File: src/rtl/tdm_demux4.sv
`timescale 1ns/1ps
// Receive end of a 4:1 slot-multiplexed link. Collects slots 0..3 into
// shadow registers and publishes all four channels together when a frame completes.
module tdm_demux4 #(
  parameter int unsigned DATA_W = 8
) (
  input  logic              clk,
  input  logic              rst_n,
  input  logic              din_valid,
  input  logic              frame_sync,
  input  logic [DATA_W-1:0] din,
  output logic [DATA_W-1:0] dout0,
  output logic [DATA_W-1:0] dout1,
  output logic [DATA_W-1:0] dout2,
  output logic [DATA_W-1:0] dout3,
  output logic              dout_valid,
  output logic [1:0]        slot,
  output logic              locked,
  output logic              frame_err,
  output logic [7:0]        frame_cnt
);

  localparam int unsigned SLOT_W = 2;
  localparam int unsigned CNT_W  = 8;

  typedef enum logic [0:0] {
    IDLE = 1'b0,
    RUN  = 1'b1
  } state_t;

  state_t state_q, state_d;

  logic [SLOT_W-1:0] slot_q, slot_d;
  logic [DATA_W-1:0] shadow0_q, shadow0_d;
  logic [DATA_W-1:0] shadow1_q, shadow1_d;
  logic [DATA_W-1:0] shadow2_q, shadow2_d;
  logic [DATA_W-1:0] dout0_q, dout0_d;
  logic [DATA_W-1:0] dout1_q, dout1_d;
  logic [DATA_W-1:0] dout2_q, dout2_d;
  logic [DATA_W-1:0] dout3_q, dout3_d;
  logic              dout_valid_q, dout_valid_d;
  logic              frame_err_q, frame_err_d;
  logic [CNT_W-1:0]  frame_cnt_q, frame_cnt_d;

  // State register
  always_ff @(posedge clk) begin
    if (!rst_n) begin
      state_q <= IDLE;
    end else begin
      state_q <= state_d;
    end
  end

  // Next state: sync acquires lock, a slot-0 beat without sync drops it
  always_comb begin
    state_d = state_q;
    if (din_valid) begin
      unique case (state_q)
        IDLE: begin
          if (frame_sync) begin
            state_d = RUN;
          end
        end
        RUN: begin
          if (!frame_sync && (slot_q == SLOT_W'(0))) begin
            state_d = IDLE;
          end
        end
        default: state_d = IDLE;
      endcase
    end
  end

  // Datapath and flag next values
  always_comb begin
    slot_d       = slot_q;
    shadow0_d    = shadow0_q;
    shadow1_d    = shadow1_q;
    shadow2_d    = shadow2_q;
    dout0_d      = dout0_q;
    dout1_d      = dout1_q;
    dout2_d      = dout2_q;
    dout3_d      = dout3_q;
    dout_valid_d = 1'b0;
    frame_err_d  = 1'b0;
    frame_cnt_d  = frame_cnt_q;

    if (din_valid) begin
      unique case (state_q)
        IDLE: begin
          if (frame_sync) begin
            shadow0_d = din;
            slot_d    = SLOT_W'(1);
          end
        end
        RUN: begin
          if (frame_sync) begin
            // A sync anywhere but slot 0 restarts the frame from this beat
            frame_err_d = (slot_q != SLOT_W'(0));
            shadow0_d   = din;
            slot_d      = SLOT_W'(1);
          end else begin
            unique case (slot_q)
              SLOT_W'(0): begin
                frame_err_d = 1'b1;
                slot_d      = SLOT_W'(0);
              end
              SLOT_W'(1): begin
                shadow1_d = din;
                slot_d    = SLOT_W'(2);
              end
              SLOT_W'(2): begin
                shadow2_d = din;
                slot_d    = SLOT_W'(3);
              end
              default: begin
                dout0_d      = shadow0_q;
                dout1_d      = shadow1_q;
                dout2_d      = shadow2_q;
                dout3_d      = din;
                dout_valid_d = 1'b1;
                frame_cnt_d  = frame_cnt_q + CNT_W'(1);
                slot_d       = SLOT_W'(0);
              end
            endcase
          end
        end
        default: begin
          slot_d = SLOT_W'(0);
        end
      endcase
    end
  end

  // Datapath and output registers
  always_ff @(posedge clk) begin
    if (!rst_n) begin
      slot_q       <= '0;
      shadow0_q    <= '0;
      shadow1_q    <= '0;
      shadow2_q    <= '0;
      dout0_q      <= '0;
      dout1_q      <= '0;
      dout2_q      <= '0;
      dout3_q      <= '0;
      dout_valid_q <= 1'b0;
      frame_err_q  <= 1'b0;
      frame_cnt_q  <= '0;
    end else begin
      slot_q       <= slot_d;
      shadow0_q    <= shadow0_d;
      shadow1_q    <= shadow1_d;
      shadow2_q    <= shadow2_d;
      dout0_q      <= dout0_d;
      dout1_q      <= dout1_d;
      dout2_q      <= dout2_d;
      dout3_q      <= dout3_d;
      dout_valid_q <= dout_valid_d;
      frame_err_q  <= frame_err_d;
      frame_cnt_q  <= frame_cnt_d;
    end
  end

  assign dout0      = dout0_q;
  assign dout1      = dout1_q;
  assign dout2      = dout2_q;
  assign dout3      = dout3_q;
  assign dout_valid = dout_valid_q;
  assign slot       = slot_q;
  assign locked     = (state_q == RUN);
  assign frame_err  = frame_err_q;
  assign frame_cnt  = frame_cnt_q;

endmodule

File: config.mk
export PLATFORM = ihp-sg13g2
export DESIGN_NAME = tdm_demux4
export DESIGN_NICKNAME = d
export VERILOG_FILES = /design/src/rtl/tdm_demux4.sv
export SDC_FILE = /design/constraint.sdc
export NUM_CORES = 1
export LEC_CHECK = 0
export CORE_UTILIZATION = 65
export DETAILED_ROUTE_END_ITERATION = 8
export DONT_BUFFER_PORTS = 1
export HOLD_SLACK_MARGIN = 0.12
export MAX_ROUTING_LAYER = Metal4
export PLACE_DENSITY = 0.91
export SYNTH_ARGS = -nofsm -noshare
export SYNTH_HDL_FRONTEND = slang
export SYNTH_SLANG_ARGS = --single-unit
File: constraint.sdc
create_clock -name clk -period 1.75 [get_ports clk]
set_clock_uncertainty 0.2 [all_clocks]
set_input_delay 0.2625 -clock clk [delete_from_list [all_inputs] [get_ports clk]]
set_output_delay 0.2625 -clock clk [all_outputs]
set_load 0.005 [all_outputs]
* After elaboration in Yosys (flattened, before gate mapping)
Cells that the tools add are included.
** Storage, ports and cells
- Output and inout bits :: 45
- Register bits after elaboration :: 69
- Bits of input ports :: 12
- Logic and storage cells :: 44
** Cells by class
- $add $sub $neg :: 1
- Equal/unequal tests :: 3
- Reductions and logical operators :: 12
- Mux-type cells :: 11
- Bitwise gates (word level) :: 5
** Operators by type and width (number)
- AND reduction 4 bit :: 3
- adder 8 x 1 -> 8 bit, second input constant :: 1
- 2-to-1 mux 8 bit :: 1
- one-hot mux 2 bit (2 select lines) :: 2
- 2-to-1 mux 1 bit :: 5
- inverter 1 bit :: 5
- 2-to-1 mux 2 bit :: 2
- AND reduction 2 bit :: 2
- OR reduction 4 bit :: 1
- AND reduction 3 bit :: 1
- OR reduction 3 bit :: 1
- == test 2 x 1 -> 1 bit, second input constant :: 1
- == test 2 bit, second input constant :: 1
- zero test 2 bit :: 1
- != test 2 bit, second input constant :: 1
- one-hot mux 1 bit (2 select lines) :: 1
- nonzero test 2 bit :: 1
- logical AND 1 bit :: 1
- zero test 1 bit :: 1

* Longest topological paths before layout
Gate-level depths: netlist of run 1.
- Depth after elaboration :: 4
- Depth in mapped cells :: 6
- Gate-level depth less buffers :: 4

* Worst setup path after synthesis of run 1
Ideal clock, no wire load.
- Path kind :: input to register
- From :: in din_valid
- To :: reg shadow2_q[0]
- Stages on the path :: 6
- Data arrival time :: 0.886 ns
- Library setup time :: 0.117 ns
- Setup slack :: 0.547 ns
- Required time :: 1.433 ns
- Path buffers :: 2
- Cell sequence :: nand3_1 > buf_2 > or3_1 > buf_4 > mux2_1 > and2_1
** On the way
- Cells in the longest elaborated chain, start to end :: 1
** RTL lines
- from (decl) :: line 9 : input logic din_valid,
- AND reduction 4 bit (no source line)
- to (signal assigned) :: line 153 : shadow2_q <= shadow2_d;
- to (decl) :: line 36 : logic [DATA_W-1:0] shadow2_q, shadow2_d;
No other way between the ends.
A chain may end at the register's enable or synchronous reset.

* Worst setup path after layout of run 1
- From :: reg state_q, in the netlist locked
- To :: reg shadow1_q[7]
** On the way
- Cells in the longest elaborated chain, start to end :: 1
** RTL lines
- from (decl) :: line 31 : state_t state_q, state_d;
- from (signal assigned) :: line 50 : state_q <= state_d;
- AND reduction 4 bit (no source line)
- to (signal assigned) :: line 152 : shadow1_q <= shadow1_d;
- to (decl) :: line 35 : logic [DATA_W-1:0] shadow1_q, shadow1_d;
No other way between the ends.

==> impl_metrics.json, run 1 <==
{
  "outcome": "finished with violations",
  "failed_checks": "max-fanout violations",
  "minimum_period_implied_by_the_final_worst_setup_slack_ns": 1.67,
  "finish.net_count": 457,
  "dp_hpwl_um": 7840,
  "r2r_setup_slack_ns": 0.08,
  "maxCapViolations": 0,
  "pin_count_of_the_biggest_net_entering_global_routing": 17,
  "htree_levels": 4,
  "synth.yosys.warnings": 1,
  "tightestPinTransition_ns": 0.294,
  "count_of_vias_placed_by_the_detailed_router": 2865,
  "cts.root.buffer_cell": "sg13g2_buf_4",
  "floorplan.tapcells": 0,
  "area.growth.synth_to_final_pct": 30.8,
  "drt-metal2-wl_um": 7030,
  "maxClockFrequency_mhz": 600,
  "synth.cell_area_mm2": 0.00553,
  "worstSetupEndpointType": "flip-flop",
  "ys_types": 24,
  "drc_errors": 0,
  "worst_skew_pair.late_latency_ns": 0.33,
  "cts.reportedPaths.clkPinSlew_ns": 0.04,
  "cp_max_fo": 7,
  "critPathArrivalTime_ns": 1.66,
  "wl_per_cell_um": 29.6,
  "synth_area_per_cell_um2": 18.1,
  "cts_buffers": 17,
  "worst_hold_path_type": "reg -> reg",
  "first_pass_iters": 4,
  "port-buffer-count": 0,
  "placementRows": 24,
  "final_non_filler_cells": 454,
  "tns_ns": 0,
  "synth-seq-cells": 69,
  "fanout_violations": 1,
  "number_of_top_level_design_ports": 57,
  "worst_setup_path_start_kind": "flip-flop",
  "metal4_wirelength_um": 1190,
  "route.final.wire_length_um": 13400,
  "final_max_slew_viol_count": 0,
  "layout.filler_cells": 232,
  "routed-wl-metal3_um": 5230,
  "layout_worst_path_cycle_share": 0.953,
  "slew_headroom": 0.883,
  "first_iter_violations": 280,
  "timing_hold_violations_final": 0,
  "n_antenna_cell": 0,
  "cts_tree": "built",
  "gpl.final_weighted_congestion": 0.639,
  "dieWidth_um": 127,
  "via_per_instance_ratio": 6.31,
  "power_per_unit_of_standard_cell_area_mw_per_mm2": 476,
  "fp.dieArea_mm2": 0.0162,
  "synth.area.top_cells": "sg13g2_dfrbpq_1 61%, sg13g2_a21oi_1 8.4%, sg13g2_nand2_1 7.1%",
  "grt_pass1_vias": 2722,
  "yosys.area.top_type": "sg13g2_dfrbpq_1",
  "globalRoute.totalOverflow": 0,
  "setup.worst_path.class": "reg -> reg",
  "cts.sinks": 69,
  "floorplan.initialDensity": 0.665,
  "mostFrequentLayoutCells": "69 x sg13g2_dfrbpq_1, 69 x sg13g2_tiehi, 54 x sg13g2_nand2_1",
  "ctsLongestPathBuffers": 2,
  "dr_top_layer": "Metal4",
  "chipHeight_um": 127,
  "share_of_the_synthesized_area_in_the_top_cell_type": 0.611,
  "worst_ir_drop_vdd_mv": 3.84,
  "synthCells": 305,
  "grt_first_pass_wirelength_um": 19500,
  "post_route_cells_drive_above_1_share": 0.0595,
  "static-leakage-power_uw": 0.129,
  "grt_util_all_layers": 0.155,
  "place_inst": 380,
  "sequential_to_total_area_share_from_yosys_stat": 0.611,
  "core_region_area_mm2": 0.00832,
  "setup_viol": 0,
  "antenna_found_initial": 0,
  "antenna_violating_nets_post_route": 0,
  "required_time_worst_endpoint_ns": 1.74
}
-- logic make-up after synthesis --
| kind of cell | Yosys count | synth area share |
|---|---|---|
| other | 1 | 0.00131 |
| flip-flops | 69 | 0.611 |
| buffers and inverters | 25 | 0.0361 |
| AO/OA/AOI/OAI | 84 | 0.138 |
| multiplexers | 8 | 0.0262 |
| XOR/XNOR | 9 | 0.0236 |
| AND/OR/NAND/NOR | 109 | 0.163 |
-- power by group --
part,switching [uW],internal (uW)
sequential,6.60,2150
combinational,77.0,49.5
clock,460,707
-- Yosys cell counts --
master and count:
sg13g2_nand4_1 2, sg13g2_nor2_2 1, sg13g2_buf_1 12, sg13g2_nand3b_1 1
sg13g2_buf_2 9, sg13g2_nor3_1 5, sg13g2_nor2_1 11, sg13g2_a21oi_1 51
sg13g2_xnor2_1 9, sg13g2_mux2_1 8, sg13g2_a22oi_1 1, sg13g2_nand2b_1 10
sg13g2_nor4_1 4, sg13g2_dfrbpq_1 69, sg13g2_tiehi 1, sg13g2_nand2_1 54
sg13g2_or3_1 1, sg13g2_o21ai_1 32, sg13g2_inv_1 3, sg13g2_nand2b_2 1
sg13g2_nand3_1 10, sg13g2_buf_4 1, sg13g2_nor3_2 1, sg13g2_and2_1 8
-- per-layer routing --
layer | GRT usage | up-vias
Metal1 | - | 1313
Metal2 | 0.319 | 1396
Metal3 | 0.148 | 156
Metal4 | 0.00148 | 0
Metal5 | - | -
-- worst max-delay path: stages (launching register included) --
cell	delay (ns)
sg13g2_dfrbpq_1	0.27
sg13g2_nand2_1	0.17
sg13g2_nor3_2	0.17
sg13g2_buf_2	0.14
sg13g2_dlygate4sd3_1	0.40
sg13g2_nand2_1	0.08
sg13g2_a21oi_1	0.10
-- final timing paths --
path                 from            to  cells after the start
min          shadow2_q[2]      dout2[2]                      2
max                locked  shadow1_q[7]                      6
min reg2reg  shadow2_q[2]      dout2[2]                      2
max reg2reg        locked  shadow1_q[7]                      6
-- flip-flops by register name, summed over array words and instances (netlist names) --
| signal | flops |
|---|---|
| dout0 | 8 |
| dout1 | 8 |
| dout2 | 8 |
| dout3 | 8 |
| frame_cnt | 8 |
| shadow0_q | 8 |
| shadow1_q | 8 |
| shadow2_q | 8 |
| slot | 2 |
| dout_valid | 1 |
| frame_err | 1 |
| locked | 1 |
-- stage by stage --
step / util / hold slack [ns] / setup slack, ns / cell area [um2] / power [uW]
2_1_floorplan: - / 0.0733 / 0.547 / 6020 / 2220
3_3_place_gp: 0.728 / 0.0794 / 0.287 / 6050 / 2230
3_5_place_dp: 0.728 / 0.0884 / 0.260 / 6050 / 2230
4_1_cts: 0.863 / 0.120 / 0.00309 / 7170 / 3420
5_1_grt: 0.870 / 0.126 / -0.0413 / 7240 / 3530
6_report: 0.870 / 0.117 / 0.0824 / 7240 / 3450
-- final cells by class --
class | count | area, um2 | share of cell area
tie | 69 | 501 | 0.0692
timing repair buffer | 75 | 943 | 0.130
multi-input combinational | 210 | 1940 | 0.269
clock inverter | 11 | 59.9 | 0.00827
sequential | 69 | 3380 | 0.467
clock buffer | 17 | 392 | 0.0542
inverter | 3 | 16.3 | 0.00226
-- repair_timing --
item,in CTS,in global routing
resized for setup,0,9
endpoints found under the hold margin,60,0
endpoints found under the setup margin,0,43
setup buffers,0,3
hold buffers,41,0
Power figures use the tool's default switching activity.
==> run 2: changes to the inputs <==
Settings changed: CORE_ASPECT_RATIO set to 1.75, CTS_BUF_LIST set to sg13g2_buf_8.
==> impl_metrics.json, run 2 (synthesis gave the netlist of run 1 again) <==
{
  "pwr-share-comb": 0.039,
  "maxCapViolations": 0,
  "static-leakage-power_uw": 0.110,
  "setup.worst_path.class": "in -> reg",
  "placementRows": 31,
  "worst_ir_drop_vdd_mv": 4.29,
  "dieWidth_um": 105,
  "outcome": "finished with violations",
  "pint_uw": 2930,
  "post_route_cells_drive_above_1_share": 0.0665,
  "fp.dieArea_mm2": 0.0164,
  "mostFrequentLayoutCells": "69 x sg13g2_tiehi, 68 x sg13g2_dfrbpq_1, 53 x sg13g2_nand2_1",
  "grt_util_all_layers": 0.180,
  "layout_worst_path_cycle_share": 0.995,
  "worst_skew_pair.late_latency_ns": 0.23,
  "cp_max_fo": 4,
  "n_antenna_cell": 0,
  "layout_setup_ws_ns": 0.00902,
  "htree_levels": 4,
  "cts.sinks": 69,
  "setup_viol": 0,
  "grt_pass1_vias": 2880,
  "slew_headroom": 0.876,
  "floorplan.initialDensity": 0.683,
  "place_inst": 381,
  "antenna_found_initial": 0,
  "final_non_filler_cells": 466,
  "number_of_top_level_design_ports": 57,
  "cts.root.buffer_cell": "sg13g2_buf_8",
  "p_sw_frac": 0.159,
  "finish.net_count": 469,
  "floorplan.tapcells": 0,
  "cts.reportedPaths.clkPinSlew_ns": 0.03,
  "timing_hold_violations_final": 0,
  "ctsLongestPathBuffers": 2,
  "port-buffer-count": 0,
  "timing.hold.ws_ns": 0.121,
  "first_pass_iters": 4,
  "wl_per_cell_um": 32.4,
  "chipHeight_um": 157,
  "seqCellArea_mm2": 0.00338,
  "grt_first_pass_wirelength_um": 22100,
  "preCtsSetupSlack_ns": 0.248,
  "fanout_violations": 1,
  "grt_setup_unrepaired": "true",
  "antenna_violating_nets_post_route": 0,
  "switching_power_uw": 553,
  "route.final.wire_length_um": 15100,
  "cts_tree": "built",
  "minimum_period_implied_by_the_final_worst_setup_slack_ns": 1.74,
  "drc_errors": 0,
  "multiInputGateArea_mm2": 0.00195,
  "clkPwrFrac": 0.342,
  "required_time_worst_endpoint_ns": 1.66,
  "first_iter_violations": 317,
  "layout.filler_cells": 180,
  "pin_count_of_the_biggest_net_entering_global_routing": 17,
  "sequentialPowerShare": 0.620,
  "via_per_instance_ratio": 6.73,
  "failed_checks": "max-fanout violations",
  "globalRoute.totalOverflow": 0,
  "gpl.final_weighted_congestion": 0.632,
  "layout.cells.most_common": "sg13g2_tiehi",
  "cts_buffers": 17,
  "worst_hold_path_type": "reg -> reg",
  "power_per_unit_of_standard_cell_area_mw_per_mm2": 467,
  "tightestPinTransition_ns": 0.310,
  "worstSetupEndpointType": "flip-flop",
  "critPathArrivalTime_ns": 1.65,
  "postLayoutCoreUtil": 0.920,
  "dp_hpwl_um": 7890,
  "final_max_slew_viol_count": 0,
  "worst_setup_path_start_kind": "input pin",
  "maxClockFrequency_mhz": 574,
  "area.growth.synth_to_final_pct": 34.8,
  "core_region_area_mm2": 0.00810,
  "count_of_vias_placed_by_the_detailed_router": 3138
}
==> run 2: changes by cell type in the layout (fill, tap and decap cells not counted), sizes merged <==
cell         before  now
buf              52   51
dlygate4sd2       1    3
dlygate4sd3      39   50
==> run 2: per-stage QoR <==
step                instance area [um2]  total power, uW  TNS (ns)
floorplan                          6020             2220         0
global placement                   6060             2230         0
detailed placement                 6060             2230         0
CTS                                7390             3440         0
global route                       7460             3560   -0.0625
finish                             7460             3480         0
==> run 2: path summary, 6_finish.rpt <==
path / slack, ns / startpoint / cells past startpoint / end
min: 0.12 / shadow1_q[4] / 2 / shadow1_q[4]
max: 0.009 / din[4] / 5 / shadow0_q[4]
min reg2reg: 0.12 / shadow1_q[4] / 2 / shadow1_q[4]
max reg2reg: 0.07 / slot[0] / 7 / shadow1_q[2]
==> run 2: final cells by class <==
cell class                 count  area share
tie                           69      0.0672
multi-input combinational    210       0.261
inverter                       3     0.00219
timing repair buffer          87       0.154
sequential                    69       0.454
clock inverter                11     0.00803
clock buffer                  17      0.0538
==> run 2: power by group through the flow <==
stage / registers [uW] / logic (uW) / clock network [uW]
floorplan: 2170 / 51.4 / 0
global placement: 2170 / 56.8 / 0
detailed placement: 2180 / 58.6 / 0
CTS: 2160 / 115 / 1170
global route: 2160 / 144 / 1260
finish: 2160 / 135 / 1190
==> run 2: critical path, cell delays in order <==
cell and delay, ns:
sg13g2_dlygate4sd3_1 0.44, sg13g2_nand3_1 0.10, sg13g2_dlygate4sd3_1 0.41, sg13g2_a21oi_1 0.06, sg13g2_dlygate4sd3_1 0.37
==> run 2: timing repair <==
| action | in CTS | in global routing |
|---|---|---|
| gates resized for setup | 0 | 14 |
| setup endpoints to repair | 0 | 27 |
| setup buffers | 0 | 3 |
| hold buffers | 53 | 0 |
| hold endpoints to repair | 62 | 0 |
==> run 2: routing by layer <==
layer,part of all wire,wire (um),GRT usage
Metal5,0,0,-
Metal4,0.13,2020,0.0209
Metal3,0.33,4950,0.145
Metal2,0.54,8110,0.386
